## src/rtl/debug_frame_receiver.sv

```systemverilog
// Fixed-length debug frame receiver: N payload bytes (MSB byte first) then 8'h0A,
// with resync on a bad terminator and an inter-byte timeout inside a frame.
module debug_frame_receiver #(
    parameter int unsigned DATA_WIDTH    = 8,
    parameter logic [27:0] TIMEOUT_TICKS = 28'd2000000
) (
    input  logic                  clk_in,
    input  logic                  reset,
    input  logic [7:0]            rx_byte,
    input  logic                  rx_byte_valid,
    output logic [DATA_WIDTH-1:0] frame_data,
    output logic                  frame_valid,
    output logic                  frame_error,
    output logic [15:0]           error_count,
    output logic [15:0]           frame_count,
    output logic [2:0]            state
);

    localparam int unsigned NUM_BYTES = DATA_WIDTH / 8;
    localparam int unsigned IDX_W     = (NUM_BYTES > 1) ? $clog2(NUM_BYTES) : 1;
    localparam logic [IDX_W-1:0] LAST_IDX = IDX_W'(NUM_BYTES - 1);
    localparam logic [7:0]       NL       = 8'h0A;

    typedef enum logic [2:0] {
        COLLECT   = 3'b001,
        EXPECT_NL = 3'b010,
        RESYNC    = 3'b100
    } state_t;

    state_t                state_q;
    logic [IDX_W-1:0]      index_q;
    logic [27:0]           timer_q;
    logic [DATA_WIDTH-1:0] shift_q;

    logic        timer_run_c;
    logic [27:0] timer_next_c;
    logic        timeout_c;
    logic        bad_nl_c;

    assign state = state_q;

    // Timer only runs while a frame is partially received; a byte in the timeout cycle wins.
    assign timer_run_c  = ((state_q == COLLECT) && (index_q != '0)) || (state_q == EXPECT_NL);
    assign timer_next_c = timer_q + 28'd1;
    assign timeout_c    = !rx_byte_valid && timer_run_c && (timer_next_c == TIMEOUT_TICKS);
    assign bad_nl_c     = rx_byte_valid && (state_q == EXPECT_NL) && (rx_byte != NL);

    always_ff @(posedge clk_in or posedge reset) begin
        if (reset) begin
            state_q     <= COLLECT;
            index_q     <= '0;
            timer_q     <= '0;
            shift_q     <= '0;
            frame_data  <= '0;
            frame_valid <= 1'b0;
            frame_error <= 1'b0;
            frame_count <= '0;
        end else begin
            frame_valid <= 1'b0;
            frame_error <= 1'b0;
            if (rx_byte_valid) begin
                timer_q <= '0;
                case (state_q)
                    COLLECT: begin
                        shift_q <= (shift_q << 8) | DATA_WIDTH'(rx_byte);
                        if (index_q == LAST_IDX) begin
                            index_q <= '0;
                            state_q <= EXPECT_NL;
                        end else begin
                            index_q <= index_q + IDX_W'(1);
                        end
                    end
                    EXPECT_NL: begin
                        if (rx_byte == NL) begin
                            frame_data  <= shift_q;
                            frame_valid <= 1'b1;
                            frame_count <= frame_count + 16'd1;
                            state_q     <= COLLECT;
                        end else begin
                            frame_error <= 1'b1;
                            state_q     <= RESYNC;
                        end
                    end
                    RESYNC: begin
                        if (rx_byte == NL) begin
                            index_q <= '0;
                            state_q <= COLLECT;
                        end
                    end
                    default: begin
                        index_q <= '0;
                        state_q <= COLLECT;
                    end
                endcase
            end else if (timeout_c) begin
                frame_error <= 1'b1;
                index_q     <= '0;
                timer_q     <= '0;
                state_q     <= COLLECT;
            end else if (timer_run_c) begin
                timer_q <= timer_next_c;
            end
        end
    end

    // Saturating error counter, stepped by the same events that pulse frame_error.
    always_ff @(posedge clk_in or posedge reset) begin
        if (reset) begin
            error_count <= '0;
        end else if ((bad_nl_c || timeout_c) && (error_count != 16'hFFFF)) begin
            error_count <= error_count + 16'd1;
        end
    end

endmodule
```

## config.mk

```make
export PLATFORM = asap7
export DESIGN_NAME = debug_frame_receiver
export DESIGN_NICKNAME = d
export VERILOG_FILES = /design/src/rtl/debug_frame_receiver.sv
export SDC_FILE = /design/constraint.sdc
export NUM_CORES = 1
export LEC_CHECK = 0
export BUFFER_PORTS_ARGS = -buffer_cell BUFx2_ASAP7_75t_R
export CAP_MARGIN = 20
export CORE_UTILIZATION = 63
export CORNER = BC
export DETAILED_ROUTE_END_ITERATION = 10
export PLACE_DENSITY = 0.86
export SYNTH_ARGS = -nofsm -noshare
export SYNTH_HDL_FRONTEND = slang
export SYNTH_SLANG_ARGS = --single-unit
```

## constraint.sdc

```tcl
# times in ps, capacitances in fF
create_clock -name clk_in -period 790 [get_ports clk_in]
set_input_delay 39.5 -clock clk_in [delete_from_list [all_inputs] [get_ports clk_in]]
set_output_delay 39.5 -clock clk_in [all_outputs]
set_load 1 [all_outputs]
```

# Yosys cells after proc, flatten, opt, wreduce, memory -nomap -nowiden
# Index checks and enable logic that the tools add are counted.
[word_totals]
inputBits = 11
ff_bits = 82
[classes]
n_eq_ne = 10
reduce_logical = 15
add_sub_neg = 4
muxes = 21
[op_table]
columns = ["op", "n"]
rows = [
  ["28-bit two-way mux", 3],
  ["16-bit by 1-bit adder with 16-bit output (second input constant)", 2],
  ["28-bit by 1-bit adder with 28-bit output (second input constant)", 1],
  ["28-bit by 21-bit == test with 1-bit output (second input constant)", 1],
  ["16-bit inequality test (second input constant)", 1],
  ["3-bit two-way mux", 5],
  ["1-bit two-way mux", 11],
  ["3-bit case mux with 3 select lines", 1],
  ["3-bit AND reduction", 3],
  ["8-bit by 4-bit == test with 1-bit output (second input constant)", 1],
  ["8-bit by 4-bit inequality test with 1-bit output (second input constant)", 1],
  ["1-bit logical AND", 6],
  ["3-bit inequality test (second input constant)", 2],
  ["3-bit by 1-bit == test with 1-bit output (second input constant)", 1],
  ["3-bit by 2-bit == test with 1-bit output (second input constant)", 1],
  ["3-bit == test (second input constant)", 1],
  ["1-bit case mux with 3 select lines", 1],
  ["3-bit nonzero test", 1],
  ["1-bit logical OR", 2],
  ["2-bit inequality test (second input constant)", 1],
  ["2-bit AND reduction", 1],
  ["2-bit nonzero test", 1],
  ["1-bit adder (second input constant)", 1],
  ["1-bit zero test", 1],
]

# Logic depth before layout (Yosys ltp)
# Gate-level depths: netlist (run 1).
[depth]
depth_word = 7
depth_mapped = 11

# Least setup slack after synthesis (run 1)
# OpenSTA, ideal clock, no wires.
[synth_timing]
path_kind = "reg-to-reg"
from = "register timer_q[0]"
to = "register error_count[9]"
path_stages_with_launch = 12
required_ps = 775.3
t_arrival_ps = 315.7
n_path_buf = 3
setup_time_ps = 14.7
path_slack_ps = 459.6
path_cell_list = "DFFASRHQNx1 OR4x1 BUFx2 OR3x1 BUFx2 OR3x1 XNOR2x2 AND5x1 AND4x1 BUFx2 OA211x2 XNOR2x2"
[synth_via]
elab_chain_len = 5
[synth_lines]
columns = ["element", "line", "source"]
rows = [
  ["start, declared", "32", "logic [27:0] timer_q;"],
  ["start signal, assigned", "101", "timer_q <= timer_next_c;"],
  ["28-bit by 1-bit adder with 28-bit output", "44", "assign timer_next_c = timer_q + 28'd1;"],
  ["28-bit by 21-bit == test with 1-bit output", "45", "assign timeout_c = !rx_byte_valid && timer_run_c && (timer_next_c == TIMEOUT_TICKS);"],
  ["1-bit logical AND", "45", ""],
  ["1-bit logical OR", "110", "end else if ((bad_nl_c || timeout_c) && (error_count != 16'hFFFF)) begin"],
  ["1-bit logical AND", "110", ""],
  ["end signal, assigned", "111", "error_count <= error_count + 16'd1;"],
  ["end, declared", "14", "output logic [15:0] error_count,"],
]
# Every way passes these cells.
# A chain may end at the register's enable or synchronous reset.

# Worst setup path in the final report (run 1)
[layout_timing]
from = "register timer_q[0]"
to = "register error_count[6]"
# Same word-level chain as after synthesis.

==> results of run 1 <==
-- logic make-up (layout without fill, tap and decap cells) --
kind of cell	after synthesis	count (layout)	share of synthesized area, %
and+or+nand+nor	154	154	22.3
buffers and inverters	97	155	7.51
AOI/OAI and AO/OA	81	81	14.2
DFF	81	81	47.1
xor gates and xnor gates	36	36	8.88
other	1	81	0.0671
-- area by class of cell --
class                           count  area [um2]
Multi-Input combinational cell    271        29.6
Inverter                           75        3.30
Tap cell                           74        2.16
Fill cell                         504        25.3
Sequential cell                    81        30.7
Tie cell                           81        3.54
Timing Repair Buffer               64        4.68
Clock buffer                       11       0.962
Clock inverter                      5       0.656
-- worst register-to-register path, stage by stage, from the launching register on --
cell,delay (ps)
DFFASRHQNx1,59
OR4x1,47
OR3x1,45
OR3x1,37
XNOR2x2,25
AND5x1,29
AND4x1,78
OA211x2,41
XNOR2x2,22
-- metrics by stage --
stage,worst slack [ps],hold WS [ps],instance area (um2),utilization (%),power (uW)
detailed placement,404,43.1,73.4,72.7,320
global placement,410,42.0,73.4,72.7,318
floorplan,460,41.9,68.7,-,292
global route,387,3.38,75.6,74.9,420
finish,395,6.67,75.6,74.9,406
CTS,398,0.672,75.0,74.3,405
-- placed cells by master, fill, tap and decap left out, types with 12 or more instances in the layout --
cell type and n:
INVx1 74, OR3x1 28, AND3x1 13, TIEHIx1 81
BUFx2 73, NAND2x1 29, AND2x2 14, OAI21x1 12
DFFASRHQNx1 81, NOR2x1 15, OR4x1 24, OA211x2 21
XNOR2x2 32, OA21x2 20
-- registers in the layout, summed over array words and instances (netlist names) --
name         count
frame_count     16
frame_valid      1
timer_q         28
state            3
error_count     16
shift_q          8
frame_data       8
frame_error      1
-- routing by layer --
layer	up-vias	global-route usage (%)	share of wire [%]
M7	-	0	0
M6	0	0	0
M5	0	3.29	3.0
M4	46	2.67	10
M3	305	20.2	53
M2	2494	21.6	34
M1	1700	-	-
-- power by group through the flow --
| stage | sequential [uW] | clock, uW | combinational (uW) |
|---|---|---|---|
| global placement | 185 | 0 | 133 |
| finish | 182 | 87.8 | 136 |
| global route | 184 | 93.5 | 142 |
| detailed placement | 186 | 0 | 134 |
| CTS | 182 | 88.2 | 135 |
| floorplan | 182 | 0 | 110 |
-- worst paths after layout --
kind / startpoint / end / cells past startpoint
max in group asynchronous: reset / timer_q[9] / 3
max: timer_q[0] / error_count[6] / 8
min: reset / error_count[1] / 2
min reg2reg: frame_count[15] / frame_count[15] / 2
min in group clk_in: rx_byte_valid / timer_q[16] / 2
max reg2reg: timer_q[0] / error_count[6] / 8
==> metrics.yaml, run 1 <==
critical_path.cell_chain: "OR4x1, OR3x1, OR3x1, XNOR2x2, AND5x1, AND4x1, OA211x2, XNOR2x2"
route.m4.wl_um: 120
cts.repair.resized: 0
critPathMaxStageDelay_ps: 78
dr.pass1.iters: 3
initial_core_util_pct: 64.6
synthCells: 450
die_x_um: 12.2
core_area_um2: 101
cp.buffers_inverters: 0
syn2layout_area_growth_pct: 15.9
switching_power_uw: 152
wl_m3_um: 614
p_comb_share_pct: 33.5
finalNetCount: 594
place_congestion: 0.633
cts_root_buf: "BUFx2"
hold_path.class: "input pin to async pin"
dr.first_iter.drc_count: 130
grt_pass1_wl_um: 1920
route.detailed.wl_per_inst_um: 1.76
synth_area_leaders: "DFFASRHQNx1 47%, XNOR2x2 7.9%, INVx1 5.0%"
drt-total-wl_um: 1160
ys_types: 31
clock_skew_ps: 4.51
synth_area_um2: 65.2
die_h_um: 12.2
grt_start_max_net_pins: 49
avgSynthCellArea_um2: 0.145
drv_slew: 0
tns_ps: 0
critical_path_class: "flip-flop to flip-flop"
p_leak_uw: 0.0389
drc_errors: 0
ys.warnings.count: 1
synth.most_common_cell: "DFFASRHQNx1"
relSlewSlack_pct: 57.0
synth_seq_area_share_pct: 47.1
fin_crit_sh_pct: 50.0
p_int_uw: 254
cap_violations: 0
rsz0062_at_grt: "no"
hpwl_um: 835
synth_top_area_share_pct: 47.1
via_count: 4545
cpLargestDelayFamily: "simple AND/OR/NAND/NOR gates"
cts_sinks: 81
cts_buffers: 9
num_io_pins: 56
instances_no_fill: 662
grt_pass1_vias: 4176
r2r_setup_slack_ps: 395
place_inst: 638
postRouteAntennaNets: 0
drive_gt1_share_pct: 31.5
cts_tree: "built"
max_freq_mhz: 2530
hold_buffers: 0
worst_pin_slew_ps: 138
period_needed_ps: 395
grtUsageTotal_pct: 9.69
worstSkewPairLatency_ps: 49
via_per_inst: 6.87
critical_path_peak_fanout: 22
asyncSetResetFlopFracSynth_pct: 100
power_frac_seq_pct: 44.9
finalHoldViolCount: 0
yosys-top-cells-count: "81 x DFFASRHQNx1, 75 x INVx1, 32 x XNOR2x2"
port_buffers: 55
p_sw_share_pct: 37.5
status: "finished, final reports clean"
n_antenna_cell: 0
clockBufferDepth: 2
arrival_ps: 431
startpoint_type: "flip-flop"
synth_largest_area_cell: "DFFASRHQNx1"
slowest_stage: "AND4x1"
design.die.area_um2: 148
synth_seq_cells: 81
htree_levels: 3
p_per_area_nw_per_um2: 5370
clk_pin_slew_ps: 31
peakVddDrop_mv: 2.01
synth_ff_type: "DFFASRHQNx1"
wl_m2_um: 394
cp.required_ps: 826
setup_viol: 0
overflow: 0
postCtsSetupBuffers: 0
clock_power_share_pct: 21.6
rows: 37
endpoint_kind: "flip-flop"
(Power assumes the default switching activity.)
==> inputs of run 2 (changes only) <==
- CORE_UTILIZATION: 63 -> 53
- PLACE_DENSITY: 0.86 -> 0.78
- clock period: 790 -> 350 ps (I/O delays scaled with it)
==> metrics.yaml, run 2 (synthesis results as in run 1) <==
status: "finished, final reports clean"
clockBufferDepth: 2  # unchanged
r2r-start: "timer_q[0]"
rows: 40  # +8.1%
n_antenna_cell: 0  # unchanged
drive_gt1_share_pct: 33.9  # +2.5 points
r2r_setup_slack_ps: 6  # -389 ps
overflow: 0  # unchanged
hpwl_um: 852  # +2.0%
critical_path_peak_fanout: 22  # unchanged
finalNetCount: 616  # +3.7%
cts_root_buf: "BUFx4"
relSlewSlack_pct: 50.0  # -7.0 points
drv_slew: 0  # unchanged
max_freq_mhz: 2910  # +15%
htree_levels: 3  # unchanged
top_register: "timer_q"
grt_start_max_net_pins: 50  # +2.0%
peakVddDrop_mv: 6.63  # +230%
initial_core_util_pct: 54.8  # -9.8 points
cp.required_ps: 385  # -441 ps
clk_pin_slew_ps: 19  # -12 ps
hold_buffers: 18  # +18
clock_skew_ps: 3.42  # -1.09 ps
core_area_um2: 119  # +18%
postCtsSetupBuffers: 0  # unchanged
drc_errors: 0  # unchanged
die_h_um: 13.1  # +7.5%
dr.pass1.iters: 4  # +1
port_buffers: 55  # unchanged
drt-total-wl_um: 1200  # +2.8%
p_per_area_nw_per_um2: 12300  # +130%
postRouteAntennaNets: 0  # unchanged
cts.repair.resized: 0  # unchanged
setup_viol: 0  # unchanged
hold_path.class: "input pin to async pin"
grtUsageTotal_pct: 8.89  # -0.80 points
design.die.area_um2: 171  # +16%
num_io_pins: 56  # unchanged
syn2layout_area_growth_pct: 19.2
layout_setup_ws_ps: 6.03  # -389 ps
endpoint_kind: "flip-flop"
startpoint_type: "flip-flop"
nFillCells: 623  # +24%
fin_crit_sh_pct: 98.3  # +48 points
route.detailed.wl_per_inst_um: 1.73  # -1.4%
crit_path_start: "timer_q[0]"
die_x_um: 13.1  # +7.5%
reg2reg_to: "error_count[2]"
via_count: 4635  # +2.0%
rsz0062_at_grt: "no"
arrival_ps: 379  # -52 ps
tns_ps: 0  # unchanged
cap_violations: 0  # unchanged
reg_top3: "timer_q x28, error_count x16, frame_count x16"
post-place-ws_ps: 16.6  # -387 ps
dpl_cell_area_um2: 74.6  # +1.7%
cts_sinks: 81  # unchanged
layout_common_cells: "81 x DFFASRHQNx1, 81 x TIEHIx1, 75 x BUFx2"
period_needed_ps: 344  # -50.8 ps
grt_pass1_wl_um: 1960  # +2.4%
critical_path_class: "flip-flop to flip-flop"
fin_area_um2: 77.7  # +2.8%
dr.first_iter.drc_count: 113  # -13%
cts_tree: "built"
place_congestion: 0.637  # +0.60%
cts_buffers: 9  # unchanged
via_per_inst: 6.72  # -2.2%
worstSkewPairLatency_ps: 49  # about the same
p_leak_uw: 0.0414  # +6.6%
grt_pass1_vias: 4325  # +3.6%
reg2reg_depth: 9  # +1
largest_reg_flops: 28  # unchanged
worst_pin_slew_ps: 160  # +22.5 ps
finalHoldViolCount: 0  # unchanged
run 2: changes by cell type in the layout (fill, tap and decap cells not counted):
cell / before / now
BUFx3: 1 / 12
BUFx4: 0 / 9
BUFx2: 73 / 75
BUFx6f: 0 / 1
BUFx8: 0 / 1
CKINVDCx5p33: 1 / 0
INVx3: 2 / 1
INVx4: 1 / 0
INVx5: 1 / 2
run 2: where the power goes:
part	switching (uW)	internal, uW
sequential	66.9	345
clock	124	107
combinational	147	163
run 2: worst max path at each step:
stage / end / slack (ps) / depth (start not counted)
2_1_floorplan: error_count[9] / 20 / 11
3_3_place_gp: error_count[4] / 20 / 9
3_5_place_dp: error_count[2] / 17 / 9
4_1_cts: error_count[2] / 11 / 9
5_1_grt: error_count[2] / 1 / 9
6_report: error_count[2] / 6 / 9
run 2: final cells by class:
cell class / instances / area, um2 / area share [%]
Clock buffer: 13 / 1.47 / 1.90
Inverter: 75 / 3.30 / 4.24
Clock inverter: 3 / 0.277 / 0.357
Sequential cell: 81 / 30.7 / 39.5
Tie cell: 81 / 3.54 / 4.56
Tap cell: 80 / 2.33 / 3.00
Multi-Input combinational cell: 271 / 29.6 / 38.0
Timing Repair Buffer: 86 / 6.52 / 8.39
run 2: metrics by stage:
stage / total power, uW / util [%] / hold slack [ps] / instances
2_1_floorplan: 660 / - / 22.4 / 530
3_3_place_gp: 719 / 62.7 / 34.7 / 656
3_5_place_dp: 725 / 62.7 / 34.9 / 656
4_1_cts: 956 / 65.3 / 3.89 / 690
5_1_grt: 986 / 65.3 / 0.878 / 690
6_report: 952 / 65.3 / 1.64 / 690
run 2: metal layers:
layer  wire [um]  vias to the layer above  share of wire (%)  track usage (%)
M1             -                     1744                  -                -
M2           431                     2562                 36             19.8
M3           601                      284                 50             17.5
M4           123                       45                 10             3.34
M5            39                        0                3.3             3.38
M6             0                        0                  0                0
M7             0                        -                  0                0
run 2: critical path, cell delays in order (launching register included):
cell and delay (ps):
DFFASRHQNx1 56, OR4x1 47, OR3x1 40, OR3x1 34
XNOR2x2 25, AND5x1 29, AND4x1 25, BUFx6f 20
OA211x2 26, XNOR2x2 21
==> inputs of run 3 (changes only) <==
- CORE_UTILIZATION: 53 -> 59
- PLACE_DENSITY: 0.78 -> 0.82
- clock period: 350 -> 320 ps (I/O delays scaled with it)
==> metrics.yaml, run 3 (synthesis results as in run 1) <==
status: "finished, final reports clean"
cts_root_buf: "BUFx2"
clock_skew_ps: 4.78  # +1.36 ps
reg2reg_to: "error_count[13]"
hold_depth: 4
core_area_um2: 107  # -9.7%
startpoint_type: "flip-flop"
grt_start_max_net_pins: 48  # -4.0%
cap_violations: 0  # unchanged
route.m4.wl_um: 115  # -6.5%
cp.required_ps: 355  # -30 ps
peakVddDrop_mv: 6.21  # -6.4%
period_needed_ps: 317  # -27.3 ps
hp-start: "rx_byte[6]"
drt-total-wl_um: 1210  # +1.5%
htree_levels: 3  # unchanged
setup_viol: 0  # unchanged
drc_errors: 0  # unchanged
grt_pass1_wl_um: 2010  # +2.4%
tns_ps: 0  # unchanged
initial_core_util_pct: 60.7  # +5.9 points
finalHoldViolCount: 0  # unchanged
syn2layout_area_growth_pct: 22.5
overflow: 0  # unchanged
max_freq_mhz: 3160  # +8.6%
design.die.area_um2: 157  # -8.7%
p_comb_share_pct: 36.5  # +4.0 points
wl_m2_um: 415  # -3.7%
arrival_ps: 352  # -27 ps
min_to: "shift_q[6]"
p_int_uw: 636  # +3.6%
port_buffers: 55  # unchanged
p_per_area_nw_per_um2: 12700  # +3.5%
place_inst: 674  # +2.7%
reg_top3: "timer_q x28, error_count x16, frame_count x16"
finalNetCount: 646  # +4.9%
rows: 38  # -5.0%
critical_path_class: "flip-flop to flip-flop"
post-place-ws_ps: 7.48  # -9.09 ps
rsz0062_at_grt: "no"
grt_pass1_vias: 4505  # +4.2%
drive_gt1_share_pct: 37.7  # +3.7 points
relSlewSlack_pct: 50.2  # +0.25 points
grtUsageTotal_pct: 9.94  # +1.0 points
num_io_pins: 56  # unchanged
utilization_pct: 74.3  # +9.0 points
wl_m3_um: 646  # +7.5%
cts_buffers: 9  # unchanged
power_frac_seq_pct: 43.3  # about the same
switching_power_uw: 377  # +12%
worst_pin_slew_ps: 159  # -0.803 ps
largest_reg_flops: 28  # unchanged
p_leak_uw: 0.0448  # +8.2%
hpwl_um: 900  # +5.7%
n_antenna_cell: 0  # unchanged
cts_tree: "built"
die_h_um: 12.5  # -4.4%
top_register: "timer_q"
route.detailed.wl_per_inst_um: 1.69  # -2.2%
clock_power_share_pct: 20.2  # -4.0 points
place_congestion: 0.623  # -2.1%
r2r-start: "timer_q[7]"
die_x_um: 12.5  # -4.4%
critical_path_peak_fanout: 13  # -41%
dr.pass1.iters: 4  # unchanged
r2r_setup_slack_ps: 3  # -3 ps
dr.first_iter.drc_count: 141  # +25%
p_sw_share_pct: 37.2  # +1.7 points
cts_sinks: 81  # unchanged
postRouteAntennaNets: 0  # unchanged
via_per_inst: 6.60  # -1.8%
drv_slew: 0  # unchanged
clk_pin_slew_ps: 31  # +12 ps
hold_path.class: "input pin to flip-flop"
clockBufferDepth: 2  # unchanged
fin_crit_sh_pct: 98.9  # +0.67 points
endpoint_kind: "flip-flop"
layout_common_cells: "88 x BUFx2, 81 x DFFASRHQNx1, 81 x TIEHIx1"
layout_commonest_cell: "BUFx2"
layout_setup_ws_ps: 3.37  # -2.65 ps
via_count: 4724  # +1.9%
reg2reg_depth: 9  # unchanged
instances_no_fill: 716  # +3.8%
worstSkewPairLatency_ps: 49  # about the same
[run 3: through the flow]
step / power [uW] / hold slack (ps) / area, um2
2_1_floorplan: 722 / 20.9 / 68.8
4_1_cts: 1010 / 0.585 / 79.3
3_5_place_dp: 811 / 33.2 / 76.6
3_3_place_gp: 804 / 33.2 / 76.6
6_report: 1010 / 3.19 / 79.9
5_1_grt: 1050 / -0.104 / 79.9
[run 3: area by class of cell]
type | instances | area (um2)
Inverter | 75 | 3.30
Clock inverter | 6 | 0.496
Tap cell | 76 | 2.22
Clock buffer | 10 | 0.831
Fill cell | 529 | 27.6
Tie cell | 81 | 3.54
Timing Repair Buffer | 116 | 9.17
Sequential cell | 81 | 30.7
Multi-Input combinational cell | 271 | 29.6
[run 3: worst max-delay path, cell delays in order (launching register included)]
cell and delay, ps:
DFFASRHQNx1 54, OR4x2 42, OR4x1 31, XOR2x2 28
AND4x1 22, AND5x1 30, AND4x1 30, BUFx6f 19
OA211x2 22, XNOR2x2 21
[run 3: worst max path at each step]
| stage | from | endpoint | slack, ps | cells after the start |
|---|---|---|---|---|
| 2_1_floorplan | timer_q[0] | error_count[9] | 0.2 | 11 |
| 3_3_place_gp | error_count[3] | error_count[9] | 11 | 8 |
| 3_5_place_dp | timer_q[7] | error_count[11] | 7 | 9 |
| 4_1_cts | timer_q[7] | error_count[13] | 3 | 9 |
| 5_1_grt | timer_q[7] | error_count[7] | 0.7 | 9 |
| 6_report | timer_q[7] | error_count[13] | 3 | 9 |
[run 3: what timing repair did]
item	CTS	global route
endpoints found under the hold margin	30	5
gates resized for setup	0	4
setup buffers	0	2
hold buffers	19	5
endpoints found under the setup margin	0	16
[run 3: layer usage]
layer | up-vias | GRT usage, % | share of wire (%)
M7 | - | 0 | 0
M2 | 2601 | 21.1 | 34
M4 | 39 | 2.94 | 9.5
M3 | 280 | 21.3 | 53
M1 | 1804 | - | -
M5 | 0 | 3.20 | 2.9
M6 | 0 | 0 | 0
[run 3: power by group through the flow]
stage                     clock network (uW)  registers, uW  logic [uW]
after global placement                     0            446         358
after floorplan                            0            450         271
after global routing                     218            444         388
after CTS                                206            439         369
final                                    204            439         370
after detailed placement                   0            448         363
